<file path="src/rtl/pc_sequencer_if.sv">
// Bundle between the PC sequencer, the control unit and the PC-source selector.
// The slave modport is the sequencer side; master is the control/selector side.
interface pc_sequencer_if;
  logic [31:0] NextPC;
  logic [2:0]  PCSrcReq;
  logic        PCWrite;
  logic        PCWriteCond;
  logic [1:0]  BranchType;
  logic        Zero;
  logic        GT;
  logic        ExcReq;
  logic [1:0]  ExcCode;
  logic [31:0] PC;
  logic [31:0] EPC;
  logic [2:0]  PCSrcSel;
  logic [31:0] ExcVecAddr;
  logic        ExcMemRead;
  logic        ExcBusy;

  modport slave (
    input  NextPC, PCSrcReq, PCWrite, PCWriteCond, BranchType, Zero, GT,
           ExcReq, ExcCode,
    output PC, EPC, PCSrcSel, ExcVecAddr, ExcMemRead, ExcBusy
  );

  modport master (
    output NextPC, PCSrcReq, PCWrite, PCWriteCond, BranchType, Zero, GT,
           ExcReq, ExcCode,
    input  PC, EPC, PCSrcSel, ExcVecAddr, ExcMemRead, ExcBusy
  );
endinterface

</file>
<file path="src/rtl/pc_sequencer.sv">
// Program counter + exception sequencer; normal writes land on the next edge, exception PC after 3 edges.
// No handshake: ExcBusy tells control to hold while the 3-cycle exception sequence runs.
module pc_sequencer #(
  parameter logic [31:0] RESET_PC = 32'h0000_0000,
  parameter logic [31:0] EXC_BASE = 32'h0000_00FD
) (
  input logic          Clk,
  input logic          Reset_n,
  pc_sequencer_if.slave bus
);

  typedef enum logic [1:0] {
    RUN       = 2'b00,
    EXC_SAVE  = 2'b01,
    EXC_FETCH = 2'b10,
    EXC_LOAD  = 2'b11
  } state_t;

  state_t      state_q, state_d;
  logic [31:0] pc_q, pc_d;
  logic [31:0] epc_q, epc_d;
  logic [1:0]  code_q, code_d;

  logic        cond;
  logic        pc_we;
  logic        exc_take;
  logic [31:0] vec_addr;

  logic [2:0]  sel;
  logic        mem_rd;
  logic        busy;
  logic [31:0] vec_out;

  always_comb begin
    cond = 1'b0;
    case (bus.BranchType)
      2'b00:   cond = bus.Zero;
      2'b01:   cond = ~bus.Zero;
      2'b10:   cond = ~bus.GT;
      default: cond = bus.GT;
    endcase
  end

  assign pc_we    = bus.PCWrite | (bus.PCWriteCond & cond);
  assign exc_take = bus.ExcReq & (bus.ExcCode != 2'b00);
  // Vector bytes sit at consecutive addresses, one per nonzero code.
  assign vec_addr = EXC_BASE + {30'd0, code_q} - 32'd1;

  always_ff @(posedge Clk or negedge Reset_n) begin
    if (!Reset_n) begin
      state_q <= RUN;
      pc_q    <= RESET_PC;
      epc_q   <= 32'h0000_0000;
      code_q  <= 2'b00;
    end else begin
      state_q <= state_d;
      pc_q    <= pc_d;
      epc_q   <= epc_d;
      code_q  <= code_d;
    end
  end

  always_comb begin
    state_d = state_q;
    pc_d    = pc_q;
    epc_d   = epc_q;
    code_d  = code_q;
    sel     = bus.PCSrcReq;
    mem_rd  = 1'b0;
    busy    = 1'b0;
    vec_out = 32'h0000_0000;
    case (state_q)
      RUN: begin
        if (exc_take) begin
          code_d  = bus.ExcCode;
          state_d = EXC_SAVE;
        end else if (pc_we) begin
          pc_d = bus.NextPC;
        end
      end
      EXC_SAVE: begin
        sel     = 3'b000;
        busy    = 1'b1;
        mem_rd  = 1'b1;
        vec_out = vec_addr;
        epc_d   = pc_q - 32'd4;
        state_d = EXC_FETCH;
      end
      EXC_FETCH: begin
        // Address held a second cycle to cover the memory's read latency.
        sel     = 3'b000;
        busy    = 1'b1;
        mem_rd  = 1'b1;
        vec_out = vec_addr;
        state_d = EXC_LOAD;
      end
      EXC_LOAD: begin
        sel     = 3'b100;
        busy    = 1'b1;
        pc_d    = bus.NextPC;
        state_d = RUN;
      end
      default: state_d = RUN;
    endcase
  end

  assign bus.PC         = pc_q;
  assign bus.EPC        = epc_q;
  assign bus.PCSrcSel   = sel;
  assign bus.ExcVecAddr = vec_out;
  assign bus.ExcMemRead = mem_rd;
  assign bus.ExcBusy    = busy;

endmodule

</file>
<file path="src/flat_wrapper.sv">
// flat-port wrapper written by rule: the top's interface ports become plain ports
module pc_sequencer_flat 
#(
  parameter logic [31:0] RESET_PC = 32'h0000_0000,
  parameter logic [31:0] EXC_BASE = 32'h0000_00FD
)
  (Clk, Reset_n, bus_NextPC, bus_PCSrcReq, bus_PCWrite, bus_PCWriteCond, bus_BranchType, bus_Zero, bus_GT, bus_ExcReq, bus_ExcCode, bus_PC, bus_EPC, bus_PCSrcSel, bus_ExcVecAddr, bus_ExcMemRead, bus_ExcBusy);
  pc_sequencer_if bus_i ();
  input logic Clk;
  input logic Reset_n;
  input wire logic [$bits(bus_i.NextPC)-1:0] bus_NextPC;
  input wire logic [$bits(bus_i.PCSrcReq)-1:0] bus_PCSrcReq;
  input wire logic [$bits(bus_i.PCWrite)-1:0] bus_PCWrite;
  input wire logic [$bits(bus_i.PCWriteCond)-1:0] bus_PCWriteCond;
  input wire logic [$bits(bus_i.BranchType)-1:0] bus_BranchType;
  input wire logic [$bits(bus_i.Zero)-1:0] bus_Zero;
  input wire logic [$bits(bus_i.GT)-1:0] bus_GT;
  input wire logic [$bits(bus_i.ExcReq)-1:0] bus_ExcReq;
  input wire logic [$bits(bus_i.ExcCode)-1:0] bus_ExcCode;
  output wire logic [$bits(bus_i.PC)-1:0] bus_PC;
  output wire logic [$bits(bus_i.EPC)-1:0] bus_EPC;
  output wire logic [$bits(bus_i.PCSrcSel)-1:0] bus_PCSrcSel;
  output wire logic [$bits(bus_i.ExcVecAddr)-1:0] bus_ExcVecAddr;
  output wire logic [$bits(bus_i.ExcMemRead)-1:0] bus_ExcMemRead;
  output wire logic [$bits(bus_i.ExcBusy)-1:0] bus_ExcBusy;
  assign bus_i.NextPC = bus_NextPC;
  assign bus_i.PCSrcReq = bus_PCSrcReq;
  assign bus_i.PCWrite = bus_PCWrite;
  assign bus_i.PCWriteCond = bus_PCWriteCond;
  assign bus_i.BranchType = bus_BranchType;
  assign bus_i.Zero = bus_Zero;
  assign bus_i.GT = bus_GT;
  assign bus_i.ExcReq = bus_ExcReq;
  assign bus_i.ExcCode = bus_ExcCode;
  assign bus_PC = bus_i.PC;
  assign bus_EPC = bus_i.EPC;
  assign bus_PCSrcSel = bus_i.PCSrcSel;
  assign bus_ExcVecAddr = bus_i.ExcVecAddr;
  assign bus_ExcMemRead = bus_i.ExcMemRead;
  assign bus_ExcBusy = bus_i.ExcBusy;
  pc_sequencer #(.RESET_PC(RESET_PC), .EXC_BASE(EXC_BASE)) u_core (.Clk(Clk), .Reset_n(Reset_n), .bus(bus_i));
endmodule
</file>
<file path="config.mk">
export PLATFORM = ihp-sg13g2
export DESIGN_NAME = pc_sequencer_flat
export DESIGN_NICKNAME = d
export VERILOG_FILES = /design/src/rtl/pc_sequencer_if.sv /design/src/rtl/pc_sequencer.sv /design/src/flat_wrapper.sv
export SDC_FILE = /design/constraint.sdc
export NUM_CORES = 1
export LEC_CHECK = 0
export BUFFER_PORTS_ARGS = -buffer_cell sg13g2_buf_2
export CORE_ASPECT_RATIO = 1.25
export CORE_UTILIZATION = 54
export CTS_CLUSTER_DIAMETER = 150
export CTS_CLUSTER_SIZE = 7
export DETAILED_ROUTE_END_ITERATION = 8
export PLACE_DENSITY = 0.95
export SKIP_CTS_REPAIR_TIMING = 1
export SLEW_MARGIN = 5
export SYNTH_ARGS = -nofsm -noshare
export SYNTH_HDL_FRONTEND = slang
export SYNTH_SLANG_ARGS = --single-unit
export TNS_END_PERCENT = 50
</file>
<file path="constraint.sdc">
create_clock -name Clk -period 2.43 [get_ports Clk]
set_input_delay 0.243 -clock Clk [delete_from_list [all_inputs] [get_ports Clk]]
set_output_delay 0.243 -clock Clk [all_outputs]
set_load 0.005 [all_outputs]
</file>
# == Yosys cells after proc, flatten, opt, wreduce, memory -nomap -nowiden ==
# Cells that the tools add are included.
# op_classes
n_bitwise,5
mux,10
reduce_logical,8
n_addsub,3
eq_ne,8
# op_table
cell,n
$mux 32,3
$pmux 32 s2,1
$sub 32x1->32 const B,1
$sub 32x3->32 const B,1
$add 8x2->9 const A,1
$pmux 2 s4,1
$eq 2x2->1 const B,3
$pmux 3 s2,1
$eq 2x1->1 const B,2
$logic_not 2->1,2
$ne 2x1->1 const B,2
$reduce_bool 2->1,2
$pmux 1 s3,1
$reduce_and 3->1,1
$reduce_or 3->1,1
$and 1x1->1,2
$mux 1,2
$mux 2,1
$ne 2x2->1 const B,1
$not 1->1,2
$reduce_and 2->1,1
$reduce_or 2->1,1
$or 1x1->1,1
# word_totals
input_bits,46
output_inout_bits,101
ff_bits,68

# == Logic depth before layout (Yosys ltp) ==
# Gate-level depths: netlist of the first run.
# depth
ltp_word,7
depth_mapped,7
mapped_depth_nobuf,5

# == Worst setup path after synthesis of the first run ==
# No wires, ideal clock.
# synth_timing
path_type,flip-flop to flip-flop
startpoint,"register u_core.pc_q[2], in the netlist u_core.bus.PC[2]"
endpoint,"register u_core.epc_q[18], in the netlist u_core.bus.EPC[18]"
path_buffers,2
required_ns,2.304
slack_ns,1.250
t_arrival_ns,1.053
setup_ns,0.126
path_stages_with_launch,8
path_cell_list,dfrbpq_1 nor4_2 nand4_1 buf_4 buf_16 nor4_2 xnor2_1 o21ai_1
# synth_between
elab_chain_cells,1
# synth_rtl
item,line_no,rtl
start: declaration,pc_sequencer.sv:20,"logic [31:0] pc_q, pc_d;"
start signal: assignment,pc_sequencer.sv:57,pc_q <= pc_d;
$sub 32x3->32,pc_sequencer.sv:86,epc_d = pc_q - 32'd4;
end signal: assignment,pc_sequencer.sv:58,epc_q <= epc_d;
end: declaration,pc_sequencer.sv:21,"logic [31:0] epc_q, epc_d;"
# No other way between the ends.
# A chain may end at the register's enable or synchronous reset.

# == Final worst setup path of the first run ==
# layout_timing
startpoint,"register u_core.pc_q[2], in the netlist u_core.bus.PC[2]"
endpoint,"register u_core.epc_q[31], in the netlist u_core.bus.EPC[31]"
# The elaborated chain is that of the path after synthesis.

==> flow_results.org, run 1 <==
** Setup path
- STA puts the critical path data required time at 2.63 ns.
- The slowest stage of the critical path belongs to the cell nand4_1.
- Count of buffer and inverter cells on the critical path :: 1
- The critical path is of the register to register type.
- In this design, the stage delay of the slowest critical-path cell is 0.43 ns.
- Grouping stages by cell kind, the critical path spends the most delay in simple AND/OR/NAND/NOR gates.
- Largest fanout of any net on the critical path :: 7
- Cells along the critical path :: nor4_2 -> nand4_1 -> buf_1 -> nor3_2 -> nand3b_1 -> nand4_1
- The worst setup path is captured at a register.
- Data arrives at the worst endpoint at 1.90 ns.
- The worst setup path is launched from a register.
- By instance count, the cell type seen most on the critical path is nand4_1.

** Drt
- WL/cell :: 27.4 µm
- Total Routed Length :: 13.0 mm
- For this block, the initial DRC count from the detailed router was 200.
- Via count normalized by instance count :: 5.63
- Across all layers, the routed design uses 2,663 vias.
- Total routed wire length on the Metal2 layer :: 7.49 mm
- After detailed routing, the number of remaining DRC violations is 0.
- After detailed routing, the Metal4 layer carries 455 µm of wire.
- DR pass1 iterations :: 4
- Once detail routing completed, the nets flagged for antenna violations numbered 0.
- Metal3 wirelength from detailed routing :: 5.03 mm

** Place
- The placed instances occupy a cell area of 0.00720 mm².
- # port buffers :: 122
- Routability-driven placement finished with a final weighted congestion of 0.559.
- Before CTS, the worst setup slack after placement is 0.759 ns.
- The wire-length estimate of the detail-placed layout is 10.6 mm.

** Timing
- Minimum clock period :: 1.69 ns
- Setup clock skew after layout :: 0.00362 ns
- Max-fanout violation count :: 1
- The worst path uses 69.7% of the clock period.
- Timing-limited maximum frequency :: 590 MHz
- In this run the tightest slew margin relative to its limit is 83.3%.
- For the final routed database, the setup TNS stands at 0 ns.
- Setup violations remaining at the end of the flow were counted as 0.
- Worst Tran Pin Value :: 0.420 ns
- Final Hold Violating Endpoints :: 0
- In the post-route analysis, the smallest setup slack over all paths is 0.736 ns.
- Setup repair after global routing left no endpoint under its margin.
- Count of final max-slew check failures :: 0

** GRT
- Wire length of the first global-routing pass :: 19.9 mm
- The number of global-route vias before repair was 2,781.
- In the global route stage, overall resource usage came out at 9.12%.
- Entering global routing, the biggest net connects 17 pins.
- The number of antenna violations at the first check in global routing is 0.
- Residual overflow from global routing :: 0

** Pwr
- Fraction of power spent switching nets :: 27.2%
- Combinational logic is responsible for 31.9% of the overall power.
- In this run the power density over the cells is 668 mW/mm².
- Leak :: 268 nW
- Of the total power, the clock network draws 16.1%.
- Peak supply drop :: 0.00399 V
- Final total power :: 5.11 mW
- Per report_power, the sequential group accounts for 52.0% of the total.
- The internal portion of the total power is 3.72 mW.
- Net Sw Power :: 1.39 mW

** Floorplan
- Number of tap cells added at floorplan :: 0
- Measured along the x axis, the die boundary spans 130 µm.
- I/O pin count :: 147
- The core region is 0.0111 mm².
- The initial utilization of the core area, before any placement, comes to 55.2%.
- The die covers 0.0201 mm².
- Height of the chip :: 154 µm
- The floorplan has 31 rows.

** Synth
- After synthesis, the mean cell area works out to 19.4 µm².
- Summing every instance area after synthesis gives 0.00612 mm².
- After synthesis the netlist holds a flip-flop and latch count of 68.
- The cell count after synthesis came out at 316.
- For this run, the number of Yosys warnings is 1.
- The netlist uses 34 different library cells.
- Share of synthesized area occupied by flip-flops and latches :: 54.4%

** Layout
- Area growth from synthesis to layout :: 25.1%
- After filler insertion, the fill cell instance count of the layout stands at 526.
- Proportion of layout cells with a drive suffix above 1 :: 32.8%
- Final Cell Area :: 0.00765 mm²
- Final core area utilization :: 69.1%
- The net count of the finished layout is 509.
- Count of inserted antenna diode cells :: 0

** Clocking
- CTS saw 68 sinks.
- Clock-pin slew was measured on the worst setup and hold paths at 0.03 ns.
- The clock passes through at most 2 buffers.
- Buffers inserted during clock tree synthesis total 17.
- CTS H-tree lvls :: 4
- The root buffer cell chosen for the clock tree is buf_4.
- Worst-Skew Late Latency :: 0.33 ns
- TritonCTS built the clock tree.

** Worst hold path
- The min-delay analysis places its worst path in the category input pin to register.

** Job
- Max-cap violations in this run came to 0.

** Run status
- Run status :: finished with violations
- Failing checks :: max-fanout violations
cell usage in the layout, fill, tap and decap left out, drive strengths merged:
master  instances
a21o            2
a21oi          10
a22oi           1
and2            7
and3            1
buf           166
dfrbpq         68
inv            14
mux2           38
nand2          30
nand2b          2
nand3           3
nand3b          3
nand4           6
nor2           13
nor2b           6
nor3           13
nor4           11
o21ai          29
or2             2
or3             3
tielo          24
xnor2          16
xor2            5
synth_stat cells:
cell      number  area [µm²]
nor4_1         6        65.3
inv_1          2        10.9
nor3_1         8        72.6
nand2b_1       2        18.1
buf_16         1        45.4
nor3_2         5        81.6
nor2b_1        6        54.4
a21oi_1        9        81.6
nand3b_1       3        38.1
a21o_1         2        25.4
o21ai_1       29         263
dfrbpq_1      68        3330
tielo          1        7.26
or3_1          2        25.4
a22oi_1        1        10.8
nor2_1        12        87.1
and3_1         1        12.7
buf_1         36         261
nor2_2         1        10.9
and2_1         7        63.5
nand4_1        6        65.3
xor2_1         5        72.6
or2_1          2        18.1
nand2_1       29         210
xnor2_1       16         232
nand2_2        1        10.9
a21oi_2        1        14.5
nand3_1        3        27.2
mux2_2         1        20.0
mux2_1        37         671
or3_2          1        14.5
buf_2          3        27.2
buf_4          4        58.1
nor4_2         5         109
logic make-up (layout without fill, tap and decap cells):
family | Yosys count | count (layout) | synth area share (%)
simple gates | 100 | 100 | 16.1
flops | 68 | 68 | 54.4
buf+inv | 46 | 180 | 6.58
compound gates | 42 | 42 | 6.46
mux | 38 | 38 | 11.3
xor+xnor | 21 | 21 | 4.98
other cells | 1 | 24 | 0.119
path summary, 6_finish.rpt:
check,from,endpoint,slack (ns),cells after the start
max in group asynchronous,Reset_n,u_core.bus.EPC[31],1.60,4
setup / recovery,u_core.bus.PC[2],u_core.bus.EPC[31],0.74,6
setup reg to reg,u_core.bus.PC[2],u_core.bus.EPC[31],0.74,6
min in group asynchronous,Reset_n,u_core.bus.EPC[15],0.11,1
hold / removal,bus_NextPC[18],u_core.bus.PC[18],0.1,2
hold reg to reg,u_core.bus.EPC[17],u_core.bus.EPC[17],0.28,2
sequential cells by signal, indices dropped and copies added (netlist names):
signal	cells
u_core.bus.EPC	32
u_core.bus.PC	32
u_core.code_q	2
u_core.state_q	2
worst reg2reg max path: stages (launching register included):
cell      delay [ns]
dfrbpq_1        0.24
nor4_2          0.26
nand4_1         0.43
buf_1           0.23
nor3_2          0.19
nand3b_1        0.12
nand4_1         0.09
metrics by stage:
step                      hold WS, ns  instances
after floorplan                 0.270        339
final                          0.0990        473
after CTS                      0.0850        473
after detailed placement        0.275        444
after global routing           0.0625        473
after global placement          0.271        444
cell type report:
type	instances	area [µm²]	share of cell area (%)
clock buffers	17	392	5.12
clock inverters	12	65.3	0.853
inverters	2	10.9	0.142
multi-input cells	201	2380	31.1
flip-flops and latches	68	3330	43.5
tie cells	24	174	2.28
repair buffers	149	1300	17.0
power by group through the flow:
stage / Combinational, mW / Sequential [mW] / Clock, mW
after floorplan: 0.967 / 2.59 / 0
after CTS: 1.65 / 2.67 / 0.833
after global routing: 1.80 / 2.72 / 0.886
after detailed placement: 1.64 / 2.68 / 0
after global placement: 1.59 / 2.64 / 0
final: 1.63 / 2.66 / 0.821
layer usage:
metal	share of wire, %	global-route usage, %
Metal2	58	26.1
Metal3	39	12.3
Metal4	3.5	0
Metal5	0	0
Power figures use the tool's default switching activity.
==> inputs of run 2 (changes only) <==
Settings changed: ABC_AREA set to 1, CORE_UTILIZATION 54 to 44, PLACE_DENSITY 0.95 to 0.87.
Clock period 2.43 ns to 1.4 ns, I/O delays scaled along.
==> run 2 against run 1 <==
  * The run ends with max-fanout violations, negative setup slack unresolved
  * Wire length grew 12%
  * Clock-buffer cell count is the same
  * Final area grew 8.9%
  * Critical path depth grew 7
==> flow_results.org, run 2 <==
** Layout
- The library cell used most frequently in the layout, excluding fill and tap cells, is buf_2.
- The area growth from synthesis to layout is 43.5%.
- Proportion of layout cells with a drive suffix above 1 :: 28.4% (-4.4 points)
- Nets@finish :: 618 (+21%)
- The library cells used most frequently in the layout, excluding fill and tap cells, are buf_2, dfrbpq_1, buf_1, a21oi_1, inv_1.
- The final standard cell utilization of the core came to 65.4% (-3.7 points).
- The diode insertion count for antenna repair is 0 (unchanged).

** Pwr
- PD cells :: 1110 mW/mm² (+66%)
- Peak supply drop :: 0.00729 V (+83%)
- The leakage power came to 340 nW (+27%).
- Final total power :: 9.22 mW (+80%)

** GRT
- The residual overflow from global routing is 0 (unchanged).
- The number of antenna violations at the first check in global routing is 0 (unchanged).
- The global-route usage over all layers was 8.22% (-0.90 points).
- The pin count of the biggest net entering global routing was 17 (unchanged).
- The number of global-route vias before repair was 2,934 (+5.5%).
- Wire length of the first global-routing pass :: 20.1 mm (+1.2%)

** Floorplan
- Core Rows :: 33 (+6.5%)
- The number of well taps came to 0 (unchanged).
- Area of the die :: 0.0225 mm² (+12%)
- Core ar. :: 0.0128 mm² (+15%)
- The die outline height was 163 µm (+6.2%).
- The number of top-level design ports came to 147 (unchanged).
- The die width is 138 µm (+5.8%).
- The effective utilization at floorplan is 45.6% (-9.6 points).

** Setup path
- Traced cell by cell, the critical path runs through nor2_2 -> nand4_1 -> nor3_2 -> nand4_1 -> nor3_2 -> nand4_1 -> buf_4 -> nor2_2 -> nand2_2 -> nor2_2 -> nand2_1 -> nand2_1 -> a21oi_1.
- In this run the critical register-to-register path is captured at u_core.bus.EPC[21].
- The worst path required time came to 1.61 ns (-1.02 ns).
- The worst path arrival time was 1.90 ns (about the same).
- Crit. End Element :: register
- Largest fanout of any net on the critical path :: 6 (-1)
- Startpoint Class :: register
- The register-to-register setup slack was -0.29 ns (-1.02 ns).
- The critical path is of the register to register type.
- The slowest stage of the critical path is the dfrbpq_2 cell.
- Depth of the worst register-to-register path :: 13 (+7)
- The largest stage delay on the critical path was 0.19 ns (-0.24 ns).
- Reg2reg start :: u_core.bus.PC[2]

** Drt
- The highest metal layer carrying signal wires in the routed design is Metal4.
- The first-iteration detailed-routing DRC count was 183 (-8.5%).
- Length of routed Metal4 wiring :: 213 µm (-53%)
- Total vias in the final route :: 3,074 (+15%)
- The antenna violation net count after detailed routing came to 0 (unchanged).
- Via count normalized by instance count :: 5.28 (-6.2%)
- Number of remaining DRC errors :: 0 (unchanged)
- The Metal3 layer wire length in the routed design came to 5.78 mm (+15%).
- Total Routed Length :: 14.5 mm (+12%)
- Total routed wire length on the Metal2 layer :: 8.51 mm (+14%)
- WL/cell :: 24.9 µm (-9.2%)
- DR pass1 iterations :: 4 (unchanged)

** Timing
- Final setup violation count :: 19 (+19)
- The maximum clock skew at final layout was 0.00611 ns (+0.00249 ns).
- The achievable clock frequency came to 593 MHz (+0.48%).
- The minimum clock period after layout was 1.69 ns (-0.00807 ns).
- The max-slew violation total from the final report is 0 (unchanged).
- The worst hold slack is 0.00395 ns (-0.0950 ns).
- RSZ-0062 raised after global routing :: yes
- Final Hold Violating Endpoints :: 0 (unchanged)
- Worst Tran Pin Value :: 0.349 ns (-0.0707 ns)
- Slew HR :: 86.1% (+2.8 points)
- The post-route clock period utilization was 120% (+51 points).
- The max-fanout violation count was 1 (unchanged).
- Min setup slack post-route :: -0.286 ns (-1.02 ns)

** Synth
- The synthesized area per cell came to 16.6 µm² (-14%).
- The complex-gate fraction of the synthesized area is 13.4% (+6.9 points).
- XOR/XNOR share of the synthesized area :: 2.00% (-3.0 points)
- Unique masters post-synth :: 28 (-18%)
- The share of the yosys chip area belonging to registers was 57.3% (+2.9 points).
- Most instantiated library cell after synthesis :: dfrbpq_1
- Post-synthesis share of cell area spent on and, or, nand and nor gates :: 13.7% (-2.4 points)
- Area share of the largest cell type after synthesis :: 57.3% (+2.9 points)
- Cell types occupying the most area after synthesis :: dfrbpq_1, a21oi_1, nor2_1
- Fraction of synthesized area in multiplexers :: 4.40% (-6.9 points)
- By count the netlist is led by dfrbpq_1, a21oi_1, nor2_1, buf_1, inv_1.
- The post-synthesis instance area is 0.00581 mm² (-5.0%).
- Warnings, synthesis :: 1 (unchanged)
- dfrbpq_1 takes more of the synthesized area than any other cell.
- The cell count after synthesis is 350 (+11%).
- After synthesis, the largest family of logic cells by area is simple AND/OR/NAND/NOR gates.
- The post-synthesis register bit count was 68 (unchanged).
- Dominant register cell in the synthesized netlist :: dfrbpq_1

** Worst hold path
- Beginning of the worst hold path :: bus_NextPC[6]
- In this run the worst hold path is classified as input pin to register.
- Hold worst-path end :: u_core.bus.PC[6]
- Hold Path Cell Cnt :: 3 (+1)

** Job
- The max capacitance violation total is 0 (unchanged).

** Place
- Dpl hpwl :: 11.0 mm (+3.9%)
- The port buffer count is 122 (unchanged).
- Final Wtd Congestion :: 0.589 (+5.5%)

** Clocking
- TritonCTS built the clock tree.
- CTS H-tree lvls :: 4 (unchanged)
- The post-CTS clock slew at the launch and capture registers of the worst setup and hold paths was 0.03 ns (about the same).
- The root buffer cell chosen for the clock tree is buf_4.
- The clock buffer count from CTS is 17 (unchanged).
- The number of buffers between clock root and the deepest sink is 2 (unchanged).
- The insertion delay to the later sink of the worst-skew pair is 0.33 ns (about the same).
- Sinks on the clock net :: 68 (unchanged)

** Run status
- The run finished, with violations left.
- The checks that failed: max-fanout violations, negative setup slack.
-- run 2: changes by cell type in the layout (fill, tap and decap cells not counted), sizes merged, moves of 22 or more --
cell / before / now
a21oi: 10 / 58
buf: 166 / 209
dlygate4sd3: 0 / 30
inv: 14 / 52
mux2: 38 / 14
nor2: 13 / 50
o21ai: 29 / 7
-- run 2: how the worst max path moves through the flow --
stage                          start                 end  slack [ns]  cells past startpoint
floorplan           u_core.bus.PC[2]  u_core.bus.EPC[31]       -0.36                     11
global placement    u_core.bus.PC[2]  u_core.bus.EPC[31]       -0.15                     13
detailed placement  u_core.bus.PC[2]  u_core.bus.EPC[28]       -0.23                     12
CTS                 u_core.bus.PC[2]  u_core.bus.EPC[28]       -0.26                     12
global route        u_core.bus.PC[2]  u_core.bus.EPC[21]       -0.44                     13
finish              u_core.bus.PC[2]  u_core.bus.EPC[21]       -0.29                     13
-- run 2: critical path: cells and delay by family, from the launching register on --
| family | cells | cell delay [ns] |
|---|---|---|
| AND/OR/NAND/NOR | 11 | 1.19 |
| flip-flops | 1 | 0.19 |
| buffers and inverters | 1 | 0.11 |
| AO/OA/AOI/OAI | 1 | 0.06 |
-- run 2: routing by layer --
layer   up-vias  track usage [%]
Metal1     1609                -
Metal5        -                0
Metal4        0                0
Metal3       55             11.7
Metal2     1410             22.8
-- run 2: power by group --
| group | total (mW) | switching (mW) | internal (mW) |
|---|---|---|---|
| clock network | 1.44 | 0.554 | 0.886 |
| registers | 4.39 | 0.418 | 3.97 |
| logic | 3.39 | 1.67 | 1.71 |
-- run 2: final cells by class --
type | count | area (µm²)
Clock inverter | 12 | 65.3
Multi-Input combinational cell | 199 | 1980
Sequential cell | 68 | 3330
Inverter | 40 | 225
Timing Repair Buffer | 222 | 2170
Tie cell | 24 | 174
Fill cell | 626 | 4420
Clock buffer | 17 | 392
-- run 2: logic make-up (layout without fill, tap and decap cells) --
family | Yosys count | after routing
simple gates | 97 | 97
other cells | 1 | 24
flops | 68 | 68
compound gates | 80 | 80
xor+xnor | 8 | 8
mux | 14 | 14
buf+inv | 82 | 291
-- run 2: stage by stage --
| step | cell area [µm²] | setup TNS, ns | std cells | setup slack, ns |
|---|---|---|---|---|
| finish | 8340 | -3.90 | 582 | -0.286 |
| global route | 8340 | -6.46 | 582 | -0.445 |
| CTS | 7770 | -3.20 | 547 | -0.261 |
| detailed placement | 7320 | -2.91 | 518 | -0.234 |
| global placement | 7320 | -1.54 | 518 | -0.145 |
| floorplan | 5980 | -4.00 | 373 | -0.357 |
